**src/rtl/result_fetch.sv**
```systemverilog
// Result read-back engine: issues one DataMover MM2S command per start code, filters the
// returned softmax words and streams surviving keypoints with their cell index.
module result_fetch #(
   parameter logic [31:0] SRC_ADDR   = 32'h7000_0000,
   parameter int          NUM_WORDS  = 4800,
   parameter logic [15:0] THRESH     = 16'h0100,
   parameter logic [7:0]  DUSTBIN_ID = 8'd64,
   parameter logic [31:0] START_CODE = 32'h0000_00BB
) (
   input  logic        clk,
   input  logic        rstn,
   input  logic [31:0] gpio_io_i,
   output logic [31:0] gpio_io_o,
   output logic        m_axis_mm2s_cmd_tvalid,
   input  logic        m_axis_mm2s_cmd_tready,
   output logic [71:0] m_axis_mm2s_cmd_tdata,
   input  logic [31:0] s_axis_mm2s_tdata,
   input  logic        s_axis_mm2s_tvalid,
   input  logic        s_axis_mm2s_tlast,
   output logic        s_axis_mm2s_tready,
   output logic [39:0] m_axis_kp_tdata,
   output logic        m_axis_kp_tvalid,
   input  logic        m_axis_kp_tready
);

   localparam logic [2:0] ST_IDLE   = 3'd0;
   localparam logic [2:0] ST_CMD    = 3'd1;
   localparam logic [2:0] ST_STREAM = 3'd2;
   localparam logic [2:0] ST_DRAIN  = 3'd3;
   localparam logic [2:0] ST_DONE   = 3'd4;

   localparam logic [22:0] BTT      = 23'(NUM_WORDS * 4);
   localparam logic [12:0] LAST_IDX = 13'(NUM_WORDS - 1);
   localparam logic [12:0] KP_MAX   = 13'h1FFF;

   logic [2:0]  state_q, state_d;
   logic [12:0] word_cnt_q, word_cnt_d;
   logic [12:0] kp_count_q, kp_count_d;
   logic        err_len_q, err_len_d;
   logic        kp_valid_q, kp_valid_d;
   logic [39:0] kp_data_q, kp_data_d;

   logic wordAccept;
   logic wordKeep;
   logic atLastIdx;
   logic frameEnd;
   logic busy;
   logic done;
   logic unusedTdataHi;

   // Upper byte of each result word carries nothing useful.
   assign unusedTdataHi = ^s_axis_mm2s_tdata[31:24];

   // {DRR, EOF, DSA=0, INCR, BTT} with the buffer address above and a zero tag/reserved byte.
   assign m_axis_mm2s_cmd_tdata  = {8'h00, SRC_ADDR, 1'b1, 1'b1, 6'b0, 1'b1, BTT};
   assign m_axis_mm2s_cmd_tvalid = (state_q == ST_CMD);

   assign s_axis_mm2s_tready = (state_q == ST_STREAM) && (!kp_valid_q || m_axis_kp_tready);
   assign wordAccept = s_axis_mm2s_tvalid && s_axis_mm2s_tready;
   assign wordKeep   = (s_axis_mm2s_tdata[23:16] != DUSTBIN_ID) &&
                       (s_axis_mm2s_tdata[15:0] >= THRESH);
   assign atLastIdx  = (word_cnt_q == LAST_IDX);
   assign frameEnd   = wordAccept && (s_axis_mm2s_tlast || atLastIdx);

   assign busy = (state_q == ST_CMD) || (state_q == ST_STREAM) || (state_q == ST_DRAIN);
   assign done = (state_q == ST_DONE);

   assign gpio_io_o        = {3'b0, kp_count_q, 13'b0, err_len_q, done, busy};
   assign m_axis_kp_tdata  = kp_data_q;
   assign m_axis_kp_tvalid = kp_valid_q;

   always_comb begin
      state_d    = state_q;
      word_cnt_d = word_cnt_q;
      kp_count_d = kp_count_q;
      err_len_d  = err_len_q;
      kp_valid_d = kp_valid_q;
      kp_data_d  = kp_data_q;

      if (gpio_io_i == 32'd0) begin
         state_d    = ST_IDLE;
         word_cnt_d = '0;
         kp_count_d = '0;
         err_len_d  = 1'b0;
         kp_valid_d = 1'b0;
         kp_data_d  = '0;
      end else begin
         // A pending keypoint releases on its handshake; a new load below overrides this.
         if (kp_valid_q && m_axis_kp_tready) begin
            kp_valid_d = 1'b0;
         end

         case (state_q)
            ST_IDLE: begin
               if (gpio_io_i == START_CODE) begin
                  state_d    = ST_CMD;
                  word_cnt_d = '0;
                  kp_count_d = '0;
                  err_len_d  = 1'b0;
               end
            end
            ST_CMD: begin
               if (m_axis_mm2s_cmd_tready) begin
                  state_d = ST_STREAM;
               end
            end
            ST_STREAM: begin
               if (wordAccept) begin
                  word_cnt_d = word_cnt_q + 13'd1;
                  if (wordKeep) begin
                     kp_valid_d = 1'b1;
                     kp_data_d  = {3'b0, word_cnt_q, s_axis_mm2s_tdata[23:0]};
                     if (kp_count_q != KP_MAX) begin
                        kp_count_d = kp_count_q + 13'd1;
                     end
                  end
                  // Only tlast landing exactly on the final index is a clean end.
                  if (frameEnd) begin
                     state_d = ST_DRAIN;
                     if (!(s_axis_mm2s_tlast && atLastIdx)) begin
                        err_len_d = 1'b1;
                     end
                  end
               end
            end
            ST_DRAIN: begin
               if (!kp_valid_q) begin
                  state_d = ST_DONE;
               end
            end
            ST_DONE: begin
               state_d = ST_DONE;
            end
            default: begin
               state_d = ST_IDLE;
            end
         endcase
      end
   end

   always_ff @(posedge clk) begin
      if (!rstn) begin
         state_q    <= ST_IDLE;
         word_cnt_q <= '0;
         kp_count_q <= '0;
         err_len_q  <= 1'b0;
         kp_valid_q <= 1'b0;
         kp_data_q  <= '0;
      end else begin
         state_q    <= state_d;
         word_cnt_q <= word_cnt_d;
         kp_count_q <= kp_count_d;
         err_len_q  <= err_len_d;
         kp_valid_q <= kp_valid_d;
         kp_data_q  <= kp_data_d;
      end
   end

endmodule

```
**config.mk**
```make
export PLATFORM = ihp-sg13g2
export DESIGN_NAME = result_fetch
export DESIGN_NICKNAME = d
export VERILOG_FILES = /design/src/rtl/result_fetch.sv
export SDC_FILE = /design/constraint.sdc
export NUM_CORES = 1
export LEC_CHECK = 0
export BUFFER_PORTS_ARGS = -buffer_cell sg13g2_buf_2
export CORE_ASPECT_RATIO = 2
export CORE_MARGIN = 35
export CORE_UTILIZATION = 30
export CTS_BUF_LIST = sg13g2_buf_4
export CTS_CLUSTER_SIZE = 6
export DETAILED_ROUTE_END_ITERATION = 6
export PLACE_DENSITY = 0.55
export SKIP_LAST_GASP = 1
export SLEW_MARGIN = 20
export SYNTH_ARGS = -nofsm -noshare
export SYNTH_HDL_FRONTEND = slang
export SYNTH_SLANG_ARGS = --single-unit
```
**constraint.sdc**
```tcl
create_clock -name clk -period 1.5 [get_ports clk]
set_input_delay 0.15 -clock clk [delete_from_list [all_inputs] [get_ports clk]]
set_output_delay 0.15 -clock clk [all_outputs]
set_load 0.01 [all_outputs]
```
# Word level (Yosys, flattened, before mapping)
# Cells that the tools add are included.
[classes]
add_sub_neg = 2
n_mul = 0
div_mod_pow = 0
magnitude_cmp = 1
n_eq_ne = 16
n_shift = 0
mux = 22
bitwise = 1
reduce_logical = 20
[ops]
columns = ["cell", "count"]
rows = [
  ["$mux W13", 5],
  ["$pmux W13 S2", 2],
  ["$eq A32 B8 Y1 const B", 1],
  ["$logic_not A32 Y1", 1],
  ["$add A13 B1 Y13 const B", 2],
  ["$ge A16 B9 Y1 const B", 1],
  ["$mux W3", 5],
  ["$pmux W3 S5", 1],
  ["$reduce_and A5 Y1", 3],
  ["$eq A13 B13 Y1 const B", 1],
  ["$ne A13 B13 Y1 const B", 1],
  ["$ne A2 B2 Y1 const B", 6],
  ["$mux W1", 8],
  ["$ne A8 B7 Y1 const B", 1],
  ["$eq A3 B2 Y1 const B", 2],
  ["$logic_and A1 B1 Y1", 6],
  ["$reduce_and A3 Y1", 2],
  ["$logic_or A1 B1 Y1", 4],
  ["$ne A2 B1 Y1 const B", 2],
  ["$eq A3 B1 Y1 const B", 1],
  ["$eq A3 B3 Y1 const B", 1],
  ["$logic_not A3 Y1", 1],
  ["$pmux W1 S2", 1],
  ["$reduce_bool A2 Y1", 1],
  ["3 further kinds", 3],
]
[totals]
reg_bits = 68
latchBits = 0
ramBits = 0
rom_bits = 0
in_bits = 70
output_inout_bits = 147
wordCells = 68
n_memories = 0

# Depth between registers and ports, before layout
# Gate-level depths: netlist of the first run.
[depth]
depth_word = 8
ltp_mapped = 8
depth_no_buf = 6

# Worst setup path after synthesis of the first run
# OpenSTA, ideal clock, no wires.
[synth_path]
path_kind = "input to register"
from = "input port gpio_io_i[6]"
to = "register word_cnt_q[9]"
setup_ns = 0.124
arrival_ns = 1.175
required_time_ns = 1.376
setup_slack_ns = 0.201
path_stages = 7
n_path_buf = 1
cell_sequence = "nor4_2 -> nand4_1 -> nor4_2 -> or2_1 -> buf_8 -> nand4_1 -> a21oi_1"
[synth_between]
elab_chain_cells = 3
word_cells_on_any_way = 5
classes_between = "2 x eq/ne; 3 x reduce/logical"
[synth_rtl]
columns = ["item", "line_no", "source"]
rows = [
  ["start: declaration", "12", "input logic [31:0] gpio_io_i,"],
  ["$eq A32 B8 Y1", "95", "if (gpio_io_i == START_CODE) begin"],
  ["$ne A2 B2 Y1 (no source line)", "-", ""],
  ["$reduce_and A3 Y1 (no source line)", "-", ""],
  ["end signal: assignment", "151", "word_cnt_q <= word_cnt_d;"],
  ["end: declaration", "37", "logic [12:0] word_cnt_q, word_cnt_d;"],
]
# Parallel ways exist; a longest one is shown, timed or not.
# A chain may end at the register's enable or synchronous reset.

# Final worst setup path of the first run
[layout_path]
from = "register state_q[0]"
to = "register word_cnt_q[12]"
[layout_between]
elab_chain_cells = 5
word_cells_on_any_way = 9
classes_between = "3 x eq/ne; 1 x mux; 5 x reduce/logical"
[layout_rtl]
columns = ["item", "line_no", "source"]
rows = [
  ["start: declaration", "36", "logic [2:0] state_q, state_d;"],
  ["start signal: assignment", "150", "state_q <= state_d;"],
  ["$eq A3 B2 Y1", "58, 93", ""],
  ["$logic_and A1 B1 Y1", "58", "assign s_axis_mm2s_tready = (state_q == ST_STREAM) && (!kp_valid_q || m_axis_kp_tready);"],
  ["$logic_and A1 B1 Y1", "59", "assign wordAccept = s_axis_mm2s_tvalid && s_axis_mm2s_tready;"],
  ["$ne A2 B2 Y1 (no source line)", "-", ""],
  ["$reduce_and A3 Y1 (no source line)", "-", ""],
]
# Parallel ways exist; a longest one is shown, timed or not.

==> impl_metrics.tcl, run 1 <==
set metrics [dict create \
    hold_viol 0 \
    dr.first_iter.drc_count 129 \
    final_cells 747 \
    endpoint_kind "flip-flop" \
    holdPathStages 3 \
    max_freq_mhz 730 \
    num_vias 3642 \
    worst-path-max-fanout 5 \
    overflow 0 \
    multi_input_comb_area_mm2 0.00281 \
    syn_area_mm2 0.00709 \
    setup_viol 0 \
    insertion_delay_ns 0.29 \
    dieArea_mm2 0.0514 \
    rows 56 \
    drt-total-wl_um 21000 \
    synthToLayoutAreaGrowth_pct 32.6 \
    ys_seq_area_frac 0.470 \
    firstDrtPassIters 4 \
    slew_violations 0 \
    holdPathEnd "m_axis_kp_tdata[6]" \
    synthDistinctLibCells 34 \
    clock_path_buffers 2 \
    fin_nets 807 \
    dp.cells 710 \
    cts_tree "built" \
    grt_max_degree 17 \
    power.density_mw_per_mm2 377 \
    ys_ff_latch 68 \
    layout_common_cells "124 x buf_2, 93 x nand2_1, 81 x tielo, 78 x tiehi, 68 x dfrbpq_1" \
    viasPerCell 4.88 \
    crit_arrival_ns 1.53 \
    antenna_found_initial 0 \
    coreArea_mm2 0.0230 \
    drv_fanout 1 \
    fin_crit_sh 0.914 \
    slew_headroom 0.875 \
    critical_path_class "reg2reg" \
    die_w_um 179 \
    p_leak_nw 878 \
    ctsRootBufferMaster "buf_4" \
    cts_buffers 17 \
    cts_resized 0 \
    critPathTopFamily "simple AND/OR/NAND/NOR gates" \
    grt_pass1_wl_um 29500 \
    startpoint_type "flip-flop" \
    io_pins 217 \
    finalClockSkew_ns 0.00571 \
    seqCellArea_mm2 0.00333 \
    r2r_start "state_q[0]" \
    synthCells 500 \
    dpl.hpwl_um 18200 \
    wl_per_cell_um 28.1 \
    yosys_warnings 1 \
    track_usage 0.0552 \
    h-tree-depth 4 \
    ir_drop_mv 5.78 \
    cpPeakStageDelay_ns 0.22 \
    place_congestion 0.623 \
    min_path_type "in2reg" \
    r2r-end "word_cnt_q[12]" \
    initial_core_util 0.309 \
    drv_cap 0 \
    num_antenna_cells 0 \
    nWellTaps 0 \
    outcome "finished with violations" \
    syn_area_per_cell_um2 14.2 \
    setup_tns_ns 0 \
    path_buf_inv 1 \
    drive_gt1_frac 0.216 \
    path_clk_slew_ns 0.04 \
    drc 0 \
    grt_pass1_vias 3829 \
    die-height_um 287 \
    crit_slowest_cell "dfrbpq_1" \
    required_ns 1.66 \
    r2r_cells 7 \
    final_common_cell "buf_2" \
    violations "max-fanout violations" \
    layout_min_cycle_time_ns 1.37 \
    fill_cells 1480 \
    numPortBuffers 117 \
    antenna_left 0 \
    grt_setup_unrepaired "no" \
    worst_pin_slew_ns 0.312 \
    min_from "s_axis_mm2s_tdata[6]" \
    rrSetupSlack_ns 0.13 \
    cts_sinks 68 \
    path_cells "nor2_1 > nand4_1 > nor4_2 > buf_1 > o21ai_1 > or3_1 > a21oi_1" \
]
-- per-layer routing --
metal	GRT usage	up-vias	routed length, µm
Metal3	0.105	67	11400
Metal4	0.000949	0	406
Metal1	-	1973	-
Metal5	0	-	0
Metal2	0.115	1602	9160
-- cells in the mapped netlist --
| library cell | n | area share |
|---|---|---|
| nor3_1 | 7 | 0.0090 |
| nor4_2 | 4 | 0.012 |
| nor2_2 | 1 | 0.0015 |
| buf_4 | 1 | 0.0020 |
| or3_1 | 5 | 0.0090 |
| o21ai_1 | 26 | 0.033 |
| nor3_2 | 1 | 0.0023 |
| nor2b_1 | 9 | 0.012 |
| buf_1 | 108 | 0.11 |
| mux2_1 | 2 | 0.0051 |
| buf_8 | 2 | 0.0067 |
| xor2_1 | 2 | 0.0041 |
| tielo | 1 | 0.0010 |
| nor2_1 | 21 | 0.021 |
| a21oi_1 | 62 | 0.079 |
| and3_1 | 2 | 0.0036 |
| dfrbpq_1 | 68 | 0.47 |
| tiehi | 1 | 0.0010 |
| nand2_1 | 93 | 0.095 |
| buf_2 | 4 | 0.0051 |
| and2_1 | 12 | 0.015 |
| nand2b_1 | 3 | 0.0038 |
| and4_1 | 9 | 0.018 |
| xnor2_1 | 3 | 0.0061 |
| nand3b_1 | 3 | 0.0054 |
| nand3_1 | 12 | 0.015 |
| a21o_1 | 2 | 0.0036 |
| nor4_1 | 9 | 0.014 |
| inv_1 | 10 | 0.0077 |
| a22oi_1 | 1 | 0.0015 |
| nand4_1 | 11 | 0.017 |
| or2_1 | 3 | 0.0038 |
| or4_1 | 1 | 0.0020 |
| a221oi_1 | 1 | 0.0020 |
-- registers in the layout, indices dropped and copies added, names as in the netlist --
name / flops
err_len_q: 1
kp_count_q: 13
m_axis_kp_tdata: 37
m_axis_kp_tvalid: 1
state_q: 3
word_cnt_q: 13
-- final cells by class --
cell class	count	share of cell area
sequential	68	0.354
clock inverter	12	0.00695
tie	159	0.123
multi-input combinational	305	0.299
clock buffer	17	0.0263
inverter	10	0.00579
timing repair buffer	176	0.185
-- where the power goes --
| group | internal, mW | switching (mW) | total (mW) |
|---|---|---|---|
| clock | 0.436 | 0.462 | 0.899 |
| sequential | 2.44 | 0.0000000000699 | 2.44 |
| combinational | 0.0640 | 0.135 | 0.199 |
| total | 2.95 | 0.596 | 3.54 |
-- worst max-delay path by stage --
| stage | depth (start not counted) | startpoint | endpoint | slack, ns |
|---|---|---|---|---|
| CTS | 7 | state_q[0] | kp_count_q[12] | 0.09 |
| finish | 7 | state_q[0] | word_cnt_q[12] | 0.13 |
| global placement | 10 | s_axis_mm2s_tdata[16] | m_axis_kp_tdata[7] | 0.06 |
| detailed placement | 8 | gpio_io_i[6] | word_cnt_q[12] | 0.04 |
| floorplan | 7 | gpio_io_i[6] | word_cnt_q[9] | 0.20 |
| global route | 7 | state_q[0] | kp_count_q[12] | 0.001 |
-- kinds of logic after synthesis --
kind of cell,Yosys count,share of synthesized area
muxes,2,0.00512
xor gates and xnor gates,5,0.0102
buffers and inverters,125,0.132
other,2,0.00205
DFF,68,0.470
AOI/OAI and AO/OA,92,0.120
and+or+nand+nor,206,0.261
-- through the flow --
stage | utilization | hold slack [ns] | setup slack, ns | area (µm²) | total power [mW]
3_3_place_gp | 0.391 | 0.284 | 0.0625 | 8970 | 2.64
3_5_place_dp | 0.391 | 0.288 | 0.0373 | 8970 | 2.64
2_1_floorplan | - | 0.256 | 0.201 | 8230 | 2.61
5_1_grt | 0.409 | 0.000681 | 0.000969 | 9400 | 3.70
6_report | 0.409 | 0.0358 | 0.130 | 9400 | 3.54
4_1_cts | 0.404 | 0.00832 | 0.0908 | 9280 | 3.55
-- timing repair --
action,CTS,global route
endpoints found under the setup margin,0,13
hold buffers,0,6
setup buffers,0,2
endpoints found under the hold margin,0,6
-- tightest hold or removal path, cell delays in order --
cell and delay (ns):
buf_2 0.06, nand2_1 0.03, a21oi_1 0.05
Note: power is estimated with default switching activity, not from simulation.
==> run 2: changes to the inputs <==
Settings changed: ABC_AREA from default to 1, CTS_CLUSTER_DIAMETER from default to 100.
==> run 2 against run 1 <==
Effect of this change: the flow finishes with violations (max-fanout violations, negative setup slack); wire length down 1.5%; synthesized area decreased by 0.79%; total power is 41% higher; first-iteration DRC count increased by 7.8%; fmax decreased by 10%; cell count is 5.9% higher; sequential share of layout area shrank 0.65 points; largest cell class unchanged.
==> impl_metrics.tcl, run 2 <==
set metrics [dict create \
    grt_pass1_vias 3710 \
    final_cells 791 \
    clock_path_buffers 2 \
    num_antenna_cells 0 \
    die-height_um 287 \
    fin_nets 851 \
    p_leak_nw 854 \
    endpoint_kind "flip-flop" \
    power.density_mw_per_mm2 522 \
    critPathTopFamily "simple AND/OR/NAND/NOR gates" \
    finalInstanceArea_mm2 0.00958 \
    min_from "m_axis_kp_tready" \
    synthCells 523 \
    crit_slowest_cell "dfrbpq_1" \
    outcome "finished with violations" \
    hold_viol 0 \
    num_vias 3595 \
    synth_xor_area_frac 0.00206 \
    ys_top_cells_by_area "dfrbpq_1 47%, buf_1 11%, nor2_1 9.1%" \
    ir_drop_mv 4.31 \
    worst-path-max-fanout 8 \
    track_usage 0.0524 \
    synth.most_common_cell "buf_1" \
    slew_violations 0 \
    timing.final.ws_setup_ns -0.0221 \
    synthToLayoutAreaGrowth_pct 36.3 \
    dpl-instance-area_mm2 0.00890 \
    slew_headroom 0.906 \
    grt_max_degree 17 \
    drv_cap 0 \
    drc 0 \
    coreArea_mm2 0.0229 \
    finalClockSkew_ns 0.00426 \
    io_pins 217 \
    antenna_found_initial 0 \
    overflow 0 \
    antenna_left 0 \
    layout_common_cells "130 x buf_2, 81 x tielo, 78 x tiehi, 73 x nor2_1, 66 x dfrbpq_1" \
    muxShareOfSynthArea 0 \
    path_clk_slew_ns 0.04 \
    min_path_type "in2reg" \
    cts_tree "built" \
    required_ns 1.68 \
    ys_ff_latch 68 \
    cpPeakStageDelay_ns 0.19 \
    finish.utilization 0.419 \
    initial_core_util 0.308 \
    drive_gt1_frac 0.258 \
    syn_area_mm2 0.00703 \
    nWellTaps 0 \
    largest_register_ffs 37 \
    max_freq_mhz 657 \
    ys_seq_area_frac 0.474 \
    cts_sinks 68 \
    critical_path_class "reg2reg" \
    wl_per_cell_um 26.2 \
    dieArea_mm2 0.0511 \
    drt-total-wl_um 20700 \
    worst_pin_slew_ns 0.236 \
    synth-compound-area-share 0.0854 \
    place_ws_ns -0.00604 \
    h-tree-depth 4 \
    startpoint_type "flip-flop" \
    drv_fanout 1 \
    synth_top_cell_by_area "dfrbpq_1" \
    setup_viol 11 \
    layout_min_cycle_time_ns 1.52 \
    crit_arrival_ns 1.70 \
    die_w_um 178 \
    insertion_delay_ns 0.29 \
    final_common_cell "buf_2" \
    path_cells "nand3_1 > nor3_2 > nand4_1 > nor3_2 > nand4_1 > nand2_1 > nand2_2 > nand2_2 > inv_4 > buf_16 > nor2_1 > nor2_1" \
    grt_pass1_wl_um 28200 \
    startpoint "kp_count_q[2]" \
    metal3_wirelength_um 11600 \
    dp.cells 741 \
    wl_metal4_um 362 \
    setup_tns_ns -0.142 \
    synth_commonest_cells "108 x buf_1, 88 x nor2_1, 68 x dfrbpq_1" \
    place_congestion 0.628 \
    r2r_start "kp_count_q[2]" \
    fin_crit_sh 1.01 \
    whs_ns 0.0654 \
    synth_comb_area_leader "simple AND/OR/NAND/NOR gates" \
    synth.top_cell.area_share 0.474 \
    ctsRootBufferMaster "buf_4" \
    cts_buffers 17 \
    dpl.hpwl_um 17900 \
    synthFlopType "dfrbpq_1" \
    syn_area_per_cell_um2 13.4 \
    dr.first_iter.drc_count 139 \
    yosys_warnings 1 \
    firstDrtPassIters 4 \
    synthDistinctLibCells 31 \
    postCtsHoldBufs 0 \
    metal2_length_um 8780 \
    numPortBuffers 117 \
    grt_setup_unrepaired "yes" \
    path_buf_inv 2 \
    synthSimpleGateAreaFrac 0.286 \
    violations "max-fanout violations, negative setup slack" \
    viasPerCell 4.54 \
    rows 56 \
    p_total_mw 5.00 \
]
run 2: cell count changes after synthesis, moves of 5 or more:
cell,change
and2_1,-9
and4_1,-8
inv_1,+21
nand2_1,-56
nand2b_1,+5
nand3_1,+16
nand4_1,-8
nor2_1,+67
nor2b_1,+24
nor3_1,+6
o21ai_1,-19
or3_1,-5
run 2: path summary, 6_finish.rpt:
path / endpoint / slack, ns / cells after the start
setup reg to reg: kp_count_q[6] / -0.02 / 12
hold reg to reg: err_len_q / 0.31 / 2
hold / removal: m_axis_kp_tvalid / 0.07 / 4
setup / recovery: kp_count_q[6] / -0.02 / 12
run 2: worst register-to-register path, stage delays in order, from the launching register on:
cell and delay [ns]:
dfrbpq_1 0.19, nand3_1 0.15, nor3_2 0.13, nand4_1 0.17
nor3_2 0.13, nand4_1 0.15, nand2_1 0.09, nand2_2 0.09
nand2_2 0.10, inv_4 0.05, buf_16 0.08, nor2_1 0.05
nor2_1 0.04
run 2: kinds of logic (layout without fill, tap and decap cells):
kind of cell | count (synthesis) | after routing
AND/OR/NAND/NOR | 239 | 239
buffers and inverters | 147 | 258
flip-flops | 68 | 68
AO/OA/AOI/OAI | 66 | 66
other | 2 | 159
XOR/XNOR | 1 | 1
run 2: metal layers:
layer	up-vias	share of wire	global-route usage
Metal5	-	0	0
Metal3	53	0.56	0.104
Metal1	2012	-	-
Metal4	0	0.017	0
Metal2	1530	0.42	0.105
run 2: where the power goes:
group,internal (mW),total [mW],switching [mW]
combinational,0.631,1.43,0.796
clock,0.436,0.889,0.452
sequential,2.63,2.68,0.0497
total,3.70,5.00,1.30
run 2: final cells by class:
type | instances | area, µm²
clock buffer | 17 | 247
clock inverter | 12 | 65.3
fill | 1500 | 13300
inverter | 36 | 225
multi-input combinational | 306 | 2770
sequential | 68 | 3330
tie | 159 | 1150
timing repair buffer | 193 | 1790
run 2: timing repair:
| item | 4_1_cts | 5_1_grt |
|---|---|---|
| resized for setup | 0 | 48 |
| setup endpoints to repair | 0 | 32 |
| setup buffers | 0 | 21 |
==> run 3: changes to the inputs <==
Settings changed: CORE_UTILIZATION 30 to 49, GPL_TIMING_DRIVEN from default to 0, PLACE_DENSITY 0.55 to 0.84.
==> run 3 against run 2 <==
Effect of this change: the flow still finishes with violations (max-fanout violations, negative setup slack); clock power up 4.0%; die area down 27%; register-to-register slack worse by 0.10 ns; highest routed layer is now Metal5.
==> impl_metrics.tcl, run 3 (synthesized netlist as in run 2, its figures left out) <==
set metrics [dict create \
    outcome "finished with violations" \
    violations "max-fanout violations, negative setup slack" \
    die-height_um 239 \
    fin_crit_sh 1.08 \
    metal3_usage 0.150 \
    power.density_mw_per_mm2 503 \
    die_w_um 155 \
    slew_headroom 0.907 \
    nWellTaps 0 \
    final_common_cell "buf_1" \
    viasPerCell 4.98 \
    drv_fanout 1 \
    drt-total-wl_um 25300 \
    h-tree-depth 4 \
    coreArea_mm2 0.0141 \
    antenna_found_initial 0 \
    fill_cells 581 \
    num_antenna_cells 0 \
    cts_tree "built" \
    grt_util_metal4 0.00142 \
    required_ns 1.67 \
    firstDrtPassIters 5 \
    cts_sinks 68 \
    path_clk_slew_ns 0.05 \
    use_metal2 0.175 \
    clock_path_buffers 2 \
    grt_busiest_layer "Metal2" \
    grt_pass1_wl_um 32300 \
    finalClockSkew_ns 0.0121 \
    largest_register_ffs 37 \
    num_vias 4594 \
    startpoint_type "flip-flop" \
    r2r_start "word_cnt_q[0]" \
    grt_setup_unrepaired "yes" \
    antenna_left 0 \
    ctsRootBufferMaster "buf_4" \
    p_total_mw 5.55 \
    max_freq_mhz 617 \
    postCtsHoldBufs 0 \
    track_usage 0.0813 \
    min_path_type "in2reg" \
    overflow 0 \
    dpl.hpwl_um 18900 \
    drive_gt1_frac 0.268 \
    timing.final.ws_setup_ns -0.122 \
    rrSetupSlack_ns -0.12 \
    dr.first_iter.drc_count 384 \
    drc 0 \
    r2r-end "word_cnt_q[12]" \
    whs_ns 0.0830 \
    worst-path-max-fanout 3 \
    worst_pin_slew_ns 0.234 \
    setup_viol 53 \
    fin_nets 983 \
    critical_path_class "reg2reg" \
    place_congestion 0.611 \
    insertion_delay_ns 0.30 \
    endpoint "word_cnt_q[12]" \
    r2r_cells 12 \
    slew_violations 0 \
    numPortBuffers 117 \
    rows 44 \
    layout_min_cycle_time_ns 1.62 \
    p_leak_nw 270 \
    hold_viol 0 \
    grt_pass1_vias 4183 \
    drv_cap 0 \
    synthToLayoutAreaGrowth_pct 56.8 \
    crit_arrival_ns 1.79 \
    cts_buffers 17 \
    layout_common_cells "174 x buf_1, 126 x buf_2, 81 x tielo, 78 x tiehi, 73 x nor2_1" \
    endpoint_kind "flip-flop" \
    io_pins 217 \
    dieArea_mm2 0.0370 \
    ir_drop_mv 6.88 \
    grt_max_degree 17 \
    initial_core_util 0.501 \
    place_ws_ns -0.638 \
    startpoint "word_cnt_q[0]" \
    wl_per_cell_um 27.5 \
]
run 3: changes by cell type in the layout (fill, tap and decap cells not counted), moves of 2 or more:
cell and change:
nand2_2 +7, dfrbpq_2 +6, nor3_2 +2, buf_2 -4, buf_8 +11, nor2b_1 -12, nand2_1 -7, buf_1 +120
a21oi_1 -3, buf_16 +5, dfrbpq_1 -6, nor3_1 -2, nor2b_2 +12, a21oi_2 +3
run 3: worst min-delay path by stage:
stage,start,endpoint,slack [ns],cells after the start
finish,m_axis_kp_tready,m_axis_kp_tvalid,0.08,4
global route,s_axis_mm2s_tdata[4],m_axis_kp_tdata[4],0.06,4
CTS,m_axis_kp_tready,m_axis_kp_tvalid,0.06,4
detailed placement,word_cnt_q[4],word_cnt_q[4],0.30,2
global placement,word_cnt_q[4],word_cnt_q[4],0.28,2
floorplan,word_cnt_q[4],word_cnt_q[4],0.27,2
run 3: cell type report:
| type | instances | area [µm²] | area share |
|---|---|---|---|
| Buffer | 111 | 916 | 0.0831 |
| Clock buffer | 17 | 247 | 0.0224 |
| Clock inverter | 12 | 65.3 | 0.00592 |
| Inverter | 36 | 238 | 0.0216 |
| Multi-Input combinational cell | 306 | 2870 | 0.260 |
| Sequential cell | 68 | 3350 | 0.303 |
| Tie cell | 159 | 1150 | 0.105 |
| Timing Repair Buffer | 214 | 2190 | 0.199 |
run 3: power by group:
| group | switching (mW) | internal (mW) |
|---|---|---|
| Combinational | 0.982 | 0.948 |
| Clock | 0.488 | 0.437 |
| Sequential | 0.0550 | 2.64 |
| Total | 1.52 | 4.02 |
run 3: what timing repair did:
| action | 4_1_cts | 5_1_grt |
|---|---|---|
| endpoints found under the setup margin | 68 | 63 |
| resized for setup | 58 | 80 |
| setup buffers | 46 | 43 |
| pin swaps | 13 | 46 |
run 3: worst max-delay path, stage by stage (launching register included):
cell and delay [ns]:
dfrbpq_2 0.20, nand3_1 0.14, nor2_2 0.12, nand2_2 0.08, nor2_2 0.11, nand2_2 0.09
nor2_2 0.10, nand2_2 0.09, nor2_2 0.10, nand3_1 0.17, xnor2_1 0.12, nand3_1 0.09
a21oi_1 0.08
run 3: metal layers:
layer,routed length [µm],vias up
Metal1,-,2285
Metal2,11200,2029
Metal3,12400,274
Metal4,1730,6
Metal5,5,-
run 3: metrics by stage:
stage                     cells  cell area (µm²)  TNS, ns   util
final                       923            11000    -2.40  0.785
after global placement      797             9230   -11.51  0.657
after floorplan             680             8170        0      -
after CTS                   886            10200    -2.35  0.729
after detailed placement    816             9370   -28.89  0.667
after global routing        923            11000    -6.44  0.785
